## config.mk

```make
export PLATFORM = asap7
export DESIGN_NAME = pwm_meter
export DESIGN_NICKNAME = d
export VERILOG_FILES = /design/src/rtl/pwm_meter.sv
export SDC_FILE = /design/constraint.sdc
export NUM_CORES = 1
export LEC_CHECK = 0
export BUFFER_PORTS_ARGS = -buffer_cell BUFx4_ASAP7_75t_R
export CORE_UTILIZATION = 45
export CORNER = TC
export DETAILED_ROUTE_END_ITERATION = 8
export PLACE_DENSITY = 0.65
export SYNTH_ARGS = -nofsm -noshare
export SYNTH_HDL_FRONTEND = slang
export SYNTH_SLANG_ARGS = --single-unit
export TNS_END_PERCENT = 30
```

## constraint.sdc

```tcl
# times in ps, capacitances in fF
create_clock -name clk -period 380 [get_ports clk]
set_clock_uncertainty 15 [all_clocks]
set_input_delay 38 -clock clk [delete_from_list [all_inputs] [get_ports clk]]
set_output_delay 38 -clock clk [all_outputs]
set_load 10 [all_outputs]
```

## src/rtl/pwm_meter.sv

```systemverilog
// Measures period and high time of an asynchronous PWM input in clk cycles.
// Latency: valid 4 clk edges after the first edge sampling pwm=1 (2 sync, 1 detect, 1 output).
// Backpressure: none; valid is a one-cycle pulse that must be consumed when it appears.
module pwm_meter #(
    parameter int WIDTH = 16
) (
    input  logic             clk,
    input  logic             rst,
    input  logic             en,
    input  logic             pwm,
    output logic [WIDTH-1:0] period,
    output logic [WIDTH-1:0] high,
    output logic             valid,
    output logic             ovf
);
    typedef enum logic [1:0] {IDLE, ARM, HIGH, LOW} state_t;

    localparam logic [WIDTH-1:0] CMAX = '1;
    localparam logic [WIDTH-1:0] ONE  = {{(WIDTH-1){1'b0}}, 1'b1};

    state_t           state, state_nxt;
    logic [WIDTH-1:0] pcnt, pcnt_nxt, hcnt, hcnt_nxt;
    logic [WIDTH-1:0] period_nxt, high_nxt;
    logic             valid_nxt, ovf_nxt;
    logic [WIDTH-1:0] pcnt_inc, hcnt_inc;
    logic             sync1, sync2, prev, rise, fall;

    // Edge flags are registered so the FSM always acts one edge after detection.
    always_ff @(posedge clk) begin
        if (rst) begin
            sync1 <= 1'b0;
            sync2 <= 1'b0;
            prev  <= 1'b0;
            rise  <= 1'b0;
            fall  <= 1'b0;
        end else begin
            sync1 <= pwm;
            sync2 <= sync1;
            prev  <= sync2;
            rise  <= sync2 & ~prev;
            fall  <= ~sync2 & prev;
        end
    end

    assign pcnt_inc = (pcnt == CMAX) ? pcnt : pcnt + ONE;
    assign hcnt_inc = (hcnt == CMAX) ? hcnt : hcnt + ONE;

    always_comb begin
        state_nxt  = state;
        pcnt_nxt   = pcnt;
        hcnt_nxt   = hcnt;
        period_nxt = period;
        high_nxt   = high;
        valid_nxt  = 1'b0;
        ovf_nxt    = ovf;
        if (!en) begin
            state_nxt = IDLE;
        end else begin
            case (state)
                IDLE: state_nxt = ARM;
                ARM: begin
                    if (rise) begin
                        pcnt_nxt  = ONE;
                        hcnt_nxt  = ONE;
                        state_nxt = HIGH;
                    end
                end
                HIGH: begin
                    if (fall) begin
                        pcnt_nxt  = pcnt_inc;
                        state_nxt = LOW;
                    end else if (pcnt == CMAX) begin
                        ovf_nxt   = 1'b1;
                        state_nxt = ARM;
                    end else begin
                        pcnt_nxt = pcnt_inc;
                        hcnt_nxt = hcnt_inc;
                    end
                end
                LOW: begin
                    // An edge arriving exactly at saturation still closes a valid period.
                    if (rise) begin
                        period_nxt = pcnt;
                        high_nxt   = hcnt;
                        valid_nxt  = 1'b1;
                        ovf_nxt    = 1'b0;
                        pcnt_nxt   = ONE;
                        hcnt_nxt   = ONE;
                        state_nxt  = HIGH;
                    end else if (pcnt == CMAX) begin
                        ovf_nxt   = 1'b1;
                        state_nxt = ARM;
                    end else begin
                        pcnt_nxt = pcnt_inc;
                    end
                end
                default: state_nxt = IDLE;
            endcase
        end
    end

    always_ff @(posedge clk) begin
        if (rst) begin
            state  <= IDLE;
            pcnt   <= '0;
            hcnt   <= '0;
            period <= '0;
            high   <= '0;
            valid  <= 1'b0;
            ovf    <= 1'b0;
        end else begin
            state  <= state_nxt;
            pcnt   <= pcnt_nxt;
            hcnt   <= hcnt_nxt;
            period <= period_nxt;
            high   <= high_nxt;
            valid  <= valid_nxt;
            ovf    <= ovf_nxt;
        end
    end
endmodule

```

## asap7_excerpts/config.mk

```make
# From asap7/config.mk (excerpt)
# The design's config.mk overrides what is set with ?=.
export DONT_USE_CELLS          = *x1p*_ASAP7* *xp*_ASAP7*
export DONT_USE_CELLS          += SDF* ICG*
export PLACE_DENSITY ?= 0.60
export MIN_ROUTING_LAYER       ?= M2
export MIN_CLK_ROUTING_LAYER   ?= M4
export MAX_ROUTING_LAYER       ?= M7
```

## asap7_excerpts/tech.lef

```lef
# From asap7/lef/asap7_tech_1x_201209.lef (excerpt)
LAYER M2
  TYPE ROUTING ;
  DIRECTION HORIZONTAL ;
  WIDTH 0.018 ;
  PITCH 0.045 0.036 ;
END M2
LAYER M3
  TYPE ROUTING ;
  DIRECTION VERTICAL ;
  PITCH 0.036 ;
  WIDTH 0.018 ;
END M3
LAYER M4
  TYPE ROUTING ;
  DIRECTION HORIZONTAL ;
  PITCH 0.048 ;
  WIDTH 0.024 ;
END M4
LAYER M5
  TYPE ROUTING ;
  DIRECTION VERTICAL ;
  PITCH 0.048 ;
  WIDTH 0.024 ;
END M5
LAYER M6
  TYPE ROUTING ;
  DIRECTION HORIZONTAL ;
  PITCH 0.064 ;
  WIDTH 0.032 ;
END M6
LAYER M7
  TYPE ROUTING ;
  DIRECTION VERTICAL ;
  PITCH 0.064 ;
  WIDTH 0.032 ;
  TYPE ROUTING ;
  DIRECTION VERTICAL ;
END M7
# From asap7/lef/asap7sc7p5t_28_R_1x_220121a.lef (excerpt)
SITE asap7sc7p5t
  CLASS CORE ;
  SIZE 0.054 BY 0.270 ;
END asap7sc7p5t
```

## asap7_excerpts/setRC.tcl

```tcl
# From asap7/setRC.tcl (excerpt)
# Resistance in kohm and capacitance in fF, per um of wire. Final timing uses extracted values instead.
set_layer_rc -layer M2 -resistance 4.62311E-02 -capacitance 1.84542E-01
set_layer_rc -layer M3 -resistance 3.63251E-02 -capacitance 1.53955E-01
set_layer_rc -layer M4 -resistance 2.03083E-02 -capacitance 1.89434E-01
set_layer_rc -layer M5 -resistance 1.93005E-02 -capacitance 1.71593E-01
set_layer_rc -layer M6 -resistance 1.18619E-02 -capacitance 1.76146E-01
set_layer_rc -layer M7 -resistance 1.25311E-02 -capacitance 1.47030E-01
set_wire_rc -signal -resistance 3.23151E-02 -capacitance 1.73323E-01
set_wire_rc -clock -resistance 5.13971E-02 -capacitance 1.44549E-01
```

## asap7_excerpts/cells.lib

```liberty
/* An excerpt, not the whole library; the values are those that the flow read. Cells: for some kinds
   of gate, the type with the most total area after synthesis of the first run. Some cells of the
   worst setup path after synthesis of the first run are included. Delay tables are given for some
   arcs of that path. Units and nominal conditions, the same in each file, are given once. Other
   cells, attributes and tables are omitted. */
/* asap7/lib/NLDM/asap7sc7p5t_INVBUF_RVT_TT_nldm_220122.lib.gz */
library (asap7sc7p5t_INVBUF_RVT_TT_nldm_211120) {
  delay_model : table_lookup;
  capacitive_load_unit (1,ff);
  leakage_power_unit : "1pW";
  time_unit : "1ps";
  voltage_unit : "1V";
  nom_temperature : 25;
  nom_voltage : 0.7;
  operating_conditions (PVT_0P7V_25C) {
    process : 1;
    temperature : 25;
    voltage : 0.7;
  }
  lu_table_template (delay_template_7x7_x1) {
    variable_1 : input_net_transition;
    variable_2 : total_output_net_capacitance;
  }
  cell (BUFx6f_ASAP7_75t_R) {
    area : 0.1458;
    pin (Y) {
      direction : output;
      function : "A";
      max_capacitance : 184.32;
      timing () {
        related_pin : "A";
        timing_sense : positive_unate;
        timing_type : combinational;
        cell_fall (delay_template_7x7_x1) {
          index_1 ("5, 10, 20, 40, 80, 160, 320");
          index_2 ("2.88, 5.76, 11.52, 23.04, 46.08, 92.16, 184.32");
          values ( \
            "15.8558, 18.1043, 21.8641, 28.5753, 41.4033, 66.7055, 117.228", \
            "17.6858, 19.9362, 23.7036, 30.4251, 43.2495, 68.5685, 119.083", \
            "21.2604, 23.4789, 27.2467, 33.9522, 46.7578, 72.028, 122.543", \
            "27.2737, 29.6023, 33.501, 40.2615, 53.0502, 78.4474, 128.971", \
            "35.5785, 38.1133, 42.1747, 49.1103, 61.9839, 87.2891, 137.748", \
            "46.8189, 49.6562, 54.0969, 61.3466, 74.2953, 99.6163, 150.213", \
            "62.2754, 65.5446, 70.569, 78.3292, 91.6669, 116.761, 167" \
          );
        }
      }
    }
    pin (A) {
      direction : input;
      capacitance : 1.20287;
    }
  }
  cell (INVx1_ASAP7_75t_R) {
    area : 0.04374;
    leakage_power () {
      value : 51.1588;
    }
    pin (Y) {
      direction : output;
      function : "!A";
      max_capacitance : 46.08;
    }
    pin (A) {
      direction : input;
      capacitance : 0.619928;
    }
  }
}
/* asap7/lib/NLDM/asap7sc7p5t_OA_RVT_TT_nldm_211120.lib.gz */
library (asap7sc7p5t_OA_RVT_TT_nldm_211120) {
  cell (OA211x2_ASAP7_75t_R) {
    area : 0.11664;
    leakage_power () {
      value : 158.446;
    }
    pin (Y) {
      direction : output;
      function : "(A1 * B * C) + (A2 * B * C)";
      max_capacitance : 92.16;
    }
    pin (A1) {
      direction : input;
      capacitance : 0.488092;
    }
    pin (A2) {
      direction : input;
      capacitance : 0.516908;
    }
    pin (B) {
      direction : input;
      capacitance : 0.393812;
    }
    pin (C) {
      direction : input;
      capacitance : 0.404454;
    }
  }
}
/* asap7/lib/NLDM/asap7sc7p5t_SEQ_RVT_TT_nldm_220123.lib */
library (asap7sc7p5t_SEQ_RVT_TT_nldm_220123) {
  lu_table_template (delay_template_7x7) {
    variable_1 : input_net_transition;
    variable_2 : total_output_net_capacitance;
  }
  cell (DFFHQNx1_ASAP7_75t_R) {
    area : 0.2916;
    leakage_power () {
      value : 229.737;
    }
    pin (QN) {
      direction : output;
      function : "IQN";
      max_capacitance : 46.08;
      timing () {
        related_pin : "CLK";
        timing_sense : non_unate;
        timing_type : rising_edge;
        cell_fall (delay_template_7x7) {
          index_1 ("5, 10, 20, 40, 80, 160, 320");
          index_2 ("0.72, 1.44, 2.88, 5.76, 11.52, 23.04, 46.08");
          values ( \
            "45.3965, 50.6291, 58.9449, 71.3712, 92.0028, 130.155, 205.035", \
            "47.1353, 52.3665, 60.6831, 73.1098, 93.7363, 131.906, 206.78", \
            "50.4067, 55.6394, 63.9543, 76.3841, 97.0178, 135.181, 210.049", \
            "56.0443, 61.2689, 69.5821, 82.014, 102.663, 140.816, 215.688", \
            "63.7522, 69.0054, 77.3232, 89.7627, 110.403, 148.556, 223.446", \
            "74.2208, 79.4393, 87.7537, 100.194, 120.85, 159.017, 233.905", \
            "88.24, 93.4425, 101.744, 114.199, 134.848, 173.039, 247.907" \
          );
        }
      }
    }
    pin (CLK) {
      direction : input;
      capacitance : 0.474736;
    }
    pin (D) {
      direction : input;
      capacitance : 0.558822;
    }
    ff (IQN,IQNN) {
      clocked_on : "CLK";
      next_state : "!D";
    }
  }
}
/* asap7/lib/NLDM/asap7sc7p5t_SIMPLE_RVT_TT_nldm_211120.lib.gz */
library (asap7sc7p5t_SIMPLE_RVT_TT_nldm_211120) {
  lu_table_template (delay_template_7x7_x1) {
    variable_1 : input_net_transition;
    variable_2 : total_output_net_capacitance;
  }
  cell (NAND2x1_ASAP7_75t_R) {
    area : 0.08748;
    leakage_power () {
      value : 91.2355;
    }
    pin (Y) {
      direction : output;
      function : "(!A) + (!B)";
      max_capacitance : 46.08;
    }
    pin (A) {
      direction : input;
      capacitance : 0.990183;
    }
    pin (B) {
      direction : input;
      capacitance : 0.990331;
    }
  }
  cell (OR5x1_ASAP7_75t_R) {
    area : 0.11664;
    pin (Y) {
      direction : output;
      function : "(A) + (B) + (C) + (D) + (E)";
      max_capacitance : 46.08;
      timing () {
        related_pin : "E";
        timing_sense : positive_unate;
        timing_type : combinational;
        cell_fall (delay_template_7x7_x1) {
          index_1 ("5, 10, 20, 40, 80, 160, 320");
          index_2 ("0.72, 1.44, 2.88, 5.76, 11.52, 23.04, 46.08");
          values ( \
            "45.4282, 49.9858, 57.2298, 69.0952, 89.6148, 127.793, 202.651", \
            "46.5301, 51.051, 58.3369, 70.1981, 90.7104, 128.885, 203.747", \
            "48.4148, 52.9409, 60.2208, 72.0801, 92.6114, 130.787, 205.631", \
            "51.6454, 56.1852, 63.4548, 75.3126, 95.836, 134.026, 208.878", \
            "56.4926, 61.1164, 68.4875, 80.4544, 101.062, 139.182, 214.048", \
            "62.7173, 67.5539, 75.1443, 87.3886, 108.389, 146.953, 221.826", \
            "71.0968, 76.2651, 84.3625, 97.1768, 118.579, 157.382, 232.573" \
          );
        }
      }
    }
    pin (A) {
      direction : input;
      capacitance : 0.516661;
    }
    pin (B) {
      direction : input;
      capacitance : 0.469667;
    }
    pin (C) {
      direction : input;
      capacitance : 0.468006;
    }
    pin (D) {
      direction : input;
      capacitance : 0.468636;
    }
    pin (E) {
      direction : input;
      capacitance : 0.505944;
    }
  }
}
```

After elaboration in Yosys (flattened, before gate mapping):

Cells that the tools add are included.

* register bits after elaboration: 73
* latch bits: 0
* memory bits (writable): 0
* ROM bits: 0
* bits of input ports: 4
* output and inout port bits: 34
* memories kept: 0

* add/sub/neg operators: 2
* multipliers: 0
* div/mod/pow operators: 0
* magnitude comparators: 0
* equal/unequal tests: 10
* shifts and indexed selects: 0
* muxes and demuxes: 20
* bitwise logic cells: 6
* reductions and logical operators: 11

Operator list (count)
* 16-bit 2-to-1 mux: 8
* 16-bit one-hot mux with 3 select lines: 1
* 16-bit by 1-bit adder with 16-bit output (second input constant): 2
* 16-bit == test (second input constant): 2
* 16-bit one-hot mux with 2 select lines: 1
* 3-bit AND reduction: 3
* 2-bit 2-to-1 mux: 4
* 2-bit inequality test (second input constant): 4
* 2-bit one-hot mux with 4 select lines: 1
* 6-bit AND reduction: 1
* 2-bit == test (second input constant): 2
* 1-bit 2-to-1 mux: 4
* 1-bit inverter: 4
* 2-bit nonzero test: 2
* 2-bit OR reduction: 2
* 3-bit nonzero test: 1
* 3-bit OR reduction: 1
* 1-bit bitwise AND: 2
* 2-bit by 1-bit == test with 1-bit output (second input constant): 1
* 2-bit zero test: 1
* 2-bit by 1-bit inequality test with 1-bit output (second input constant): 1
* 1-bit one-hot mux with 2 select lines: 1

Logic depth before layout (Yosys ltp):

Gate-level depths: netlist of the first run.

* depth after elaboration: 5
* mapped depth: 8
* gate-level depth less buffers: 5

Least setup slack after synthesis of the first run:

OpenSTA, ideal clock, no wires.

* path type: flip-flop to flip-flop
* start: reg hcnt[1]
* end: reg hcnt[14]
* setup time: 21.4 ps
* arrival: 291.4 ps
* setup slack: 52.2 ps
* stages on the path, launching flop included: 7
* clock period less this slack: 327.8 ps
* cells stage by stage: DFFHQNx1 -> OR4x1 -> OR2x2 -> BUFx6f -> OR5x1 -> OR5x1 -> OAI22x1

* cells in the longest elaborated chain, start to end: 5

Ends and longest elaborated chain
* start, declared: RTL line 22 `logic [WIDTH-1:0] pcnt, pcnt_nxt, hcnt, hcnt_nxt;`
* start signal, assigned: RTL line 114 `hcnt <= hcnt_nxt;`
* 16-bit by 1-bit adder with 16-bit output: RTL line 46 `assign hcnt_inc = (hcnt == CMAX) ? hcnt : hcnt + ONE;`
* 16-bit 2-to-1 mux: RTL line 46
* 16-bit 2-to-1 mux: RTL line 72 `end else if (pcnt == CMAX) begin`
* 16-bit 2-to-1 mux: RTL line 69 `if (fall) begin`
* 16-bit one-hot mux with 2 select lines: RTL line 59 `case (state)`

Parallel ways exist; a longest one is shown, timed or not. The select of a mux whose other input is x is not followed.
A chain may end at the register's enable or synchronous reset.

Worst setup path after layout of the first run:

* start: reg pcnt[4]
* end: reg hcnt[7]

* cells in the longest elaborated chain, start to end: 3

Ends and longest elaborated chain
* start, declared: RTL line 22
* start signal, assigned: RTL line 113 `pcnt <= pcnt_nxt;`
* 16-bit == test: RTL line 72
* 2-bit inequality test (no line)
* 6-bit AND reduction (no line)

No other way between the ends.

The excerpt's cells in the synthesized netlist of the first run:

Instances and area
* DFFHQNx1: count 73, area of all instances 21.287 µm²
* OA211x2: count 38, area of all instances 4.432 µm²
* NAND2x1: count 37, area of all instances 3.237 µm²
* INVx1: count 58, area of all instances 2.537 µm²
* OR5x1: count 8, area of all instances 0.933 µm²
* BUFx6f: count 2, area of all instances 0.292 µm²
* types not in the excerpt (25): count 169, area of all instances 17.175 µm²
* total: count 385, area of all instances 49.893 µm²

Slew, load and delay along the worst setup path after synthesis of the first run:

OpenSTA, ideal clock, no wires.

* path type: flip-flop to flip-flop
* launch clock arrival: 0.0 ps

Arcs
* DFFHQNx1: arc CLK -> QN, edges rise -> fall, slew at the input 0.0 ps, fanout 6, load capacitance 4.20 fF, arc delay 62.9 ps, output arrival 62.9 ps
* OR4x1: arc B -> Y, edges fall -> fall, slew at the input 43.3 ps, fanout 6, load capacitance 3.39 fF, arc delay 55.5 ps, output arrival 118.4 ps
* OR2x2: arc A -> Y, edges fall -> fall, slew at the input 32.2 ps, fanout 1, load capacitance 1.20 fF, arc delay 29.5 ps, output arrival 147.9 ps
* BUFx6f: arc A -> Y, edges fall -> fall, slew at the input 10.8 ps, fanout 9, load capacitance 6.34 fF, arc delay 20.6 ps, output arrival 168.5 ps
* OR5x1: arc E -> Y, edges fall -> fall, slew at the input 11.9 ps, fanout 4, load capacitance 2.37 fF, arc delay 56.1 ps, output arrival 224.6 ps
* OR5x1: arc E -> Y, edges fall -> fall, slew at the input 28.3 ps, fanout 1, load capacitance 1.21 fF, arc delay 52.8 ps, output arrival 277.4 ps
* OAI22x1: arc A2 -> Y, edges fall -> rise, slew at the input 19.9 ps, fanout 1, load capacitance 0.56 fF, arc delay 14.0 ps, output arrival 291.4 ps

* arrival: 291.4 ps
* required time: 343.6 ps
* setup slack: 52.2 ps

==> results of run 1 <==
-- sequential cells by signal, summed over array words and instances (netlist names) --
register,count
prev,1
period,16
hcnt,16
state,2
high,16
valid,1
sync2,1
sync1,1
ovf,1
rise,1
pcnt,16
fall,1
-- area by class of cell --
cell class | count | share of cell area (%)
Timing Repair Buffer | 59 | 9.809
Multi-Input combinational cell | 230 | 41.65
Tap cell | 76 | 3.823
Clock inverter | 1 | 0.1258
Sequential cell | 73 | 36.72
Inverter | 58 | 4.376
Clock buffer | 15 | 3.496
-- per-layer routing --
layer  global-route usage, %  up-vias
M5                     3.258        0
M4                     2.005       32
M3                     13.00      160
M2                     17.67     1833
M6                         0        0
M1                         -     1411
M7                         0        -
-- timing repair --
action | in CTS | in global routing
endpoints found under the hold margin | 10 | 0
setup buffers | 0 | 0
setup endpoints to repair | 0 | 0
hold buffers | 5 | 0
resized for setup | 0 | 0
-- cells by family after synthesis --
kind of cell / count (synthesis) / share of synthesized area (%)
AND/OR/NAND/NOR: 144 / 27.09
buffers and inverters: 82 / 8.942
AO/OA/AOI/OAI: 81 / 19.70
flip-flops: 73 / 42.67
XOR/XNOR: 5 / 1.607
-- worst paths after layout --
| check | endpoint | slack [ps] |
|---|---|---|
| min | sync2 | 8 |
| max | hcnt[7] | 32 |
| min reg2reg | sync2 | 34 |
| max reg2reg | hcnt[7] | 32 |
-- worst register-to-register path, delay by kind of cell (launching register included) --
kind | cells | stage delay, ps
AND/OR/NAND/NOR | 2 | 117
AO/OA/AOI/OAI | 3 | 131
flip-flops | 1 | 69
-- cell usage in the layout (no fill, tap or decap) --
cell,synthesis,layout
OA21x2,5,5
INVx3,0,1
AND5x1,2,2
BUFx3,2,16
AND4x1,5,5
AO31x2,1,1
BUFx4f,0,1
AND3x1,12,12
OAI22x1,3,3
AO21x1,10,10
INVx1,58,58
AO32x1,3,3
AO22x1,1,1
AOI211x1,5,5
BUFx2,20,14
AO221x1,1,1
OA211x2,38,38
OR2x2,10,10
AOI21x1,6,6
OR3x1,20,20
AND2x2,12,12
OR5x1,8,8
BUFx24,0,1
NAND3x1,1,1
NAND2x1,37,37
NOR3x1,4,4
AOI221x1,1,1
BUFx4,0,37
NOR2x1,20,20
XNOR2x2,5,5
OAI21x1,6,6
AO211x2,1,1
OR4x1,13,13
BUFx10,0,4
BUFx6f,2,1
DFFHQNx1,73,73
-- power breakdown --
part	switching, mW	internal, mW	total [mW]
registers	0.000841	0.226	0.227
clock network	0.0798	0.0993	0.179
logic	0.00654	0.00321	0.00979
==> results.yml, run 1 <==
setup_path:
  worstSetupPathType: "reg2reg"
  slowest_stage: "DFFHQNx1"
  crit_chain: "OR5x1 -> OR4x1 -> AO21x1 -> OA211x2 -> AOI211x1"
  cp_num_cells: 5
  crit_fanout: 11
  crit_start: "pcnt[4]"
  reg2reg_depth: 5
  worstSetupStartpointType: "flip-flop"
  cp-end-kind: "flip-flop"
  crit_family: "compound AO/OA/AOI/OAI gates"
  cp.required_ps: 415
  crit_buf_inv: 0
  crit_arrival_ps: 382
  slowest_delay_ps: 69
  r2r_start: "pcnt[4]"
floorplanning:
  die_width_um: 12.53
  core_um2: 107.5
  num_rows: 38
  initial_core_util_pct: 46.42
  die_h_um: 12.53
  ios: 38
  dieArea_um2: 157.0
min_path:
  hold_start: "rst"
  hold_path_class: "in2reg"
  holdPathStages: 3
timing:
  rsz0062_at_grt: "false"
  fmax_mhz: 2876
  fin_crit_ps: 347.7
  maxSlewHeadroom_pct: 49.78
  holdWs_ps: 7.758
  min_period_over_period_pct: 91.50
  slew_violations: 0
  setup_viol: 0
  setup_slack_ps: 32.29
  worstMarginPinSlew_ps: 160.7
  final_hold_viol_count: 0
  fin_tns_setup_ps: 0
outcome:
  outcome: "completed"
route:
  drt_iter0_drc: 90
  wl_m4_um: 70
  via_count: 3436
  totalWireLength_um: 871
  first_pass_iters: 3
  m2_length_um: 387
  vias_per_cell: 6.711
  m3WireLength_um: 381
  wl_per_cell_um: 1.701
  drc_errors: 0
  final_antenna_net_count: 0
  top_layer: "M5"
layout:
  nFillCells: 554
  stdcell_area_um2: 57.97
  diodes: 0
  layout.nets: 435
  finish.utilization_pct: 53.93
  areaGrowthSynthToFinish_pct: 16.19
  multi_input_area_um2: 24.14
  ff_latch_area_um2: 21.29
  stdcell_count: 512
  drive_gt1_share_pct: 33.72
synth:
  syn_avg_cell_area_um2: 0.1296
  synth_area_leaders: "DFFHQNx1 43%, OA211x2 8.9%, NAND2x1 6.5%"
  yosys.cell_count.top_type: "DFFHQNx1"
  synth_fp_nets: 389
  synth_seq_cells: 73
  netlist-cell-type-count: 31
  synth_seq_area_share_pct: 42.67
  synthTopCellsByCount: "73 x DFFHQNx1, 58 x INVx1, 38 x OA211x2, 37 x NAND2x1"
  synth.largest_area_cell: "DFFHQNx1"
  yosys.area.top_type_share_pct: 42.67
  syn_inst: 385
  syn_area_um2: 49.89
  synth_ff_type: "DFFHQNx1"
  yosys_warnings: 1
  synthArstFlopShare_pct: 0
placed_design:
  portBuffers: 37
  dpl-instance-area_um2: 55.51
  dp.cells: 491
  post-dp-hpwl_um: 633.4
  gp_congestion: 0.5665
  pre_cts_ws_ps: 40.75
clock_network:
  clk_path_buf_depth: 2
  clk_latency_ps: 66
  cts_made_buffers: 9
  cts_tree: "built"
  path_clk_slew_ps: 37
  root_buffer: "BUFx2"
  htree_num_levels: 3
  clock-sinks: 73
power_and_ir_drop:
  power.leakage_nw: 59.74
  p_per_area_nw_per_um2: 7171
  p_total_uw: 415.7
  ir_drop_v: 0.003107
global_route:
  grt_pass1_vias: 3170
  grt_max_degree: 62
  overflow: 0
  grt_usage_pct: 7.272
  grt_pass1_wl_mm: 1.446
flow_run:
  maxCapViolCount: 0
Power figures use the tool's default switching activity.
==> run 2, diff against run 1 <==
Settings changed: ABC_AREA from default to 1, HOLD_SLACK_MARGIN from default to 6.0, PLACE_DENSITY 0.65 to default.
==> results.yml, run 2 <==
outcome:
  outcome: "completed"
synth:
  syn_area_um2: 55.68
  synth_seq_cells: 73
  syn_inst: 454
  synth_fp_nets: 458
  yosys.area.top_type_share_pct: 38.23
  synthTopCellsByCount: "80 x INVx1, 80 x NAND2x1, 73 x DFFHQNx1, 47 x NOR2x1, 33 x OA211x2"
  synth_seq_area_share_pct: 38.23
  yosys_warnings: 1
  synth.largest_area_cell: "DFFHQNx1"
  synth_ff_type: "DFFHQNx1"
  synth_area_leaders: "DFFHQNx1 38%, NAND2x1 13%, NOR2x1 7.4%"
  syn_avg_cell_area_um2: 0.1226
  synthArstFlopShare_pct: 0
  netlist-cell-type-count: 29
placed_design:
  dpl-instance-area_um2: 60.65
  gp_congestion: 0.5293
  pre_cts_ws_ps: 44.15
  post-dp-hpwl_um: 638.5
  portBuffers: 37
global_route:
  grtUsagem3_pct: 11.62
  grt_max_degree: 43
  grt_use_m2_pct: 17.28
  grt_usage_pct: 6.848
  grt_pass1_vias: 3358
  overflow: 0
  busiest_layer: "M2"
  grt_pass1_wl_mm: 1.550
  grt_util_m4_pct: 2.124
floorplanning:
  ios: 38
  num_rows: 40
  die_width_um: 13.12
  core_um2: 119.6
  die_h_um: 13.12
  dieArea_um2: 172.2
  initial_core_util_pct: 46.57
timing:
  setup_viol: 0
  slew_violations: 0
  maxSlewHeadroom_pct: 58.31
  fin_crit_ps: 337.4
  min_period_over_period_pct: 88.79
  rsz0062_at_grt: "false"
  worstMarginPinSlew_ps: 133.4
  setup_slack_ps: 42.61
  final_hold_viol_count: 0
  fin_tns_setup_ps: 0
  fmax_mhz: 2964
setup_path:
  crit_fanout: 16
  slowest_delay_ps: 66
  worstSetupPathType: "reg2reg"
  crit_arrival_ps: 372
  crit_chain: "INVx3 -> NAND2x1 -> NOR2x1 -> NAND2x1 -> NOR2x1 -> INVx1 -> NOR2x2 -> NOR2x2 -> NAND2x1 -> AOI21x1"
  path_common_cell: "NAND2x1"
  crit_family: "simple AND/OR/NAND/NOR gates"
  worstSetupStartpointType: "flip-flop"
  crit_buf_inv: 2
  cp-end-kind: "flip-flop"
  cp.required_ps: 415
  slowest_stage: "DFFHQNx1"
route:
  m2_length_um: 444
  totalWireLength_um: 913
  drc_errors: 0
  wl_per_cell_um: 1.577
  m3WireLength_um: 395
  vias_per_cell: 6.169
  first_pass_iters: 4
  final_antenna_net_count: 0
  drt_iter0_drc: 66
  wl_m4_um: 48
  via_count: 3572
layout:
  drive_gt1_share_pct: 26.85
  areaGrowthSynthToFinish_pct: 12.86
  stdcell_area_um2: 62.84
  layout_common_cells: "80 x INVx1, 80 x NAND2x1, 73 x DFFHQNx1, 47 x NOR2x1, 46 x BUFx4"
  layout.nets: 498
  diodes: 0
flow_run:
  maxCapViolCount: 0
power_and_ir_drop:
  power.share.combinational_pct: 2.6
  p_sw_share_pct: 23.58
  ir_drop_v: 0.004254
  p_per_area_nw_per_um2: 6450
  p_int_uw: 309.7
  p_switching_uw: 95.57
  pwr-share-seq_pct: 56.1
  power.leakage_nw: 59.96
  p_total_uw: 405.3
  clockPowerShare_pct: 41.3
clock_network:
  clock-sinks: 73
  cts_made_buffers: 9
  cts_tree: "built"
  clk_path_buf_depth: 2
  clk_latency_ps: 65
  cts_setup_buffers: 0
  path_clk_slew_ps: 25
  root_buffer: "BUFx4"
  htree_num_levels: 3
min_path:
  hold_path_class: "in2reg"
run 2: power by group through the flow:
stage	clock (mW)	sequential (mW)	combinational, mW
after floorplan	0	0.237	0.00845
after detailed placement	0	0.237	0.0101
after global routing	0.178	0.227	0.0113
after global placement	0	0.237	0.0100
after CTS	0.170	0.227	0.0108
final	0.167	0.227	0.0106
run 2: through the flow:
step	instances	hold slack, ps	utilization, %
global route	579	8.364	52.56
finish	579	10.92	52.56
detailed placement	559	35.22	50.73
global placement	559	34.90	50.73
floorplan	454	30.06	-
CTS	579	9.515	52.56
run 2: area by class of cell:
| type | count | area (um^2) |
|---|---|---|
| clock inverter | 5 | 0.4228 |
| tap | 80 | 2.333 |
| multi-input combinational | 280 | 29.03 |
| clock buffer | 11 | 1.473 |
| sequential | 73 | 21.29 |
| timing repair buffer | 47 | 4.593 |
| fill | 669 | 56.72 |
| inverter | 83 | 3.703 |
run 2: final timing paths:
kind | cells past startpoint | start | slack, ps | end
worst max-delay path | 10 | hcnt[12] | 43 | hcnt[9]
worst min-delay path | 3 | rst | 11 | sync2
worst max register to register | 10 | hcnt[12] | 43 | hcnt[9]
worst min register to register | 1 | sync1 | 35 | sync2
run 2: logic make-up (layout without fill, tap and decap cells):
family          after synthesis  count (layout)  synth area share, %
compound gates              102             102                20.95
xor+xnor                      5               5                1.440
buf+inv                     101             146                9.636
flops                        73              73                38.23
simple gates                173             173                29.75
run 2: worst register-to-register path: cells and delay by family, from the launching register on:
family,cells,stage delay [ps]
AO/OA/AOI/OAI,1,15
flip-flops,1,66
buffers and inverters,2,37
AND/OR/NAND/NOR,7,190
run 2: what timing repair did:
action,4_1_cts,5_1_grt
resized for setup,0,0
hold endpoints to repair,21,0
hold buffers,4,0
run 2: metal layers:
layer  share of wire [%]  up-vias
M4                   5.3       24
M5                   2.6        0
M3                    43      114
M6                     0        0
M2                    49     1923
M7                     0        -
M1                     -     1511
==> run 3, diff against run 2 <==
Settings changed: CORE_ASPECT_RATIO from default to 0.5, HOLD_SLACK_MARGIN 6.0 to default, TNS_END_PERCENT 30 to default.
==> results.yml, run 3 (synthesis gave the netlist of run 2 again) <==
outcome:
  outcome: "completed"
layout:
  layout.nets: 497
  drive_gt1_share_pct: 26.71
  nFillCells: 663
  multi_input_area_um2: 29.03
  stdcell_area_um2: 61.92
  finish.utilization_pct: 52.30
  layout_common_cells: "80 x INVx1, 80 x NAND2x1, 73 x DFFHQNx1, 47 x NOR2x1, 46 x BUFx4"
  diodes: 0
  ff_latch_area_um2: 21.29
  areaGrowthSynthToFinish_pct: 11.21
  stdcell_count: 554
global_route:
  overflow: 0
  grt_max_degree: 47
  grt_pass1_vias: 3241
  grt_pass1_wl_mm: 1.480
  grt_usage_pct: 6.443
clock_network:
  cts_tree: "built"
  clk_latency_ps: 63
  clk_path_buf_depth: 2
  htree_num_levels: 3
  cts_resized: 0
  root_buffer: "BUFx4"
  cts_made_buffers: 9
  clock-sinks: 73
  path_clk_slew_ps: 21
floorplanning:
  dieArea_um2: 174.9
  die_h_um: 9.866
  ios: 38
  num_rows: 28
  core_um2: 118.4
  die_width_um: 17.73
  initial_core_util_pct: 47.03
route:
  drt_iter0_drc: 64
  m2_length_um: 418
  totalWireLength_um: 872
  first_pass_iters: 3
  vias_per_cell: 6.269
  final_antenna_net_count: 0
  drc_errors: 0
  via_count: 3473
  wl_m4_um: 42
  wl_per_cell_um: 1.574
  m3WireLength_um: 385
timing:
  worstMarginPinSlew_ps: 98.08
  rsz0062_at_grt: "false"
  fin_crit_ps: 339.1
  final_hold_viol_count: 0
  min_period_over_period_pct: 89.24
  maxSlewHeadroom_pct: 69.35
  fin_tns_setup_ps: 0
  slew_violations: 0
  setup_viol: 0
  fmax_mhz: 2949
placed_design:
  dp.cells: 535
  gp_congestion: 0.5300
  portBuffers: 37
  post-dp-hpwl_um: 601.4
  dpl-instance-area_um2: 60.01
min_path:
  hold_start: "pwm"
  hold_path_class: "in2reg"
setup_path:
  cp.required_ps: 413
  worstSetupStartpointType: "flip-flop"
  crit_fanout: 16
  worstSetupPathType: "reg2reg"
  rrSetupSlack_ps: 41
  r2r_start: "hcnt[12]"
  crit_arrival_ps: 372
  crit_start: "hcnt[12]"
  cp-end-kind: "flip-flop"
power_and_ir_drop:
  power.leakage_nw: 59.69
  ir_drop_v: 0.002063
  p_total_uw: 389.7
  p_per_area_nw_per_um2: 6294
flow_run:
  maxCapViolCount: 0
==> run 3: stage by stage <==
stage,hold slack (ps),setup slack (ps)
finish,4.262,40.90
CTS,2.208,43.70
detailed placement,35.01,44.99
global placement,34.13,41.36
global route,0.7720,27.21
floorplan,30.06,68.58
==> run 3: layout make-up <==
cell class | count | area share, %
multi-input combinational | 280 | 46.88
sequential | 73 | 34.38
timing repair buffer | 46 | 7.393
inverter | 83 | 5.981
tap | 56 | 2.637
clock buffer | 15 | 2.614
clock inverter | 1 | 0.1177
==> run 3: what timing repair did <==
action,4_1_cts,5_1_grt
hold buffers,3,0
endpoints found under the hold margin,17,0
setup buffers,0,0
==> run 3: power breakdown <==
group	switching [mW]	internal, mW
Sequential	0.000711	0.227
Combinational	0.00732	0.00315
Clock	0.0779	0.0740
==> run 3: path summary, 6_finish.rpt <==
check                               end  depth (start not counted)
worst min register to register    sync2                          1
worst max-delay path            hcnt[0]                         10
worst min-delay path              sync1                          3
worst max register to register  hcnt[0]                         10
==> run 3: metal layers <==
layer  vias to the layer above  GRT usage (%)  part of all wire, %
M5                           0          1.904                  3.0
M6                           0              0                    0
M4                          32          2.369                  4.8
M7                           -              0                    0
M3                          90          11.55                   44
M2                        1842          15.69                   48
M1                        1509              -                    -
==> run 3: critical path, stage by stage (launching register included) <==
cell and delay [ps]:
DFFHQNx1 66, INVx3 18, NAND2x1 18, NOR2x1 18
NAND2x1 22, NOR2x1 18, INVx1 21, NOR2x2 34
NOR2x2 56, NAND2x1 21, AOI21x1 14
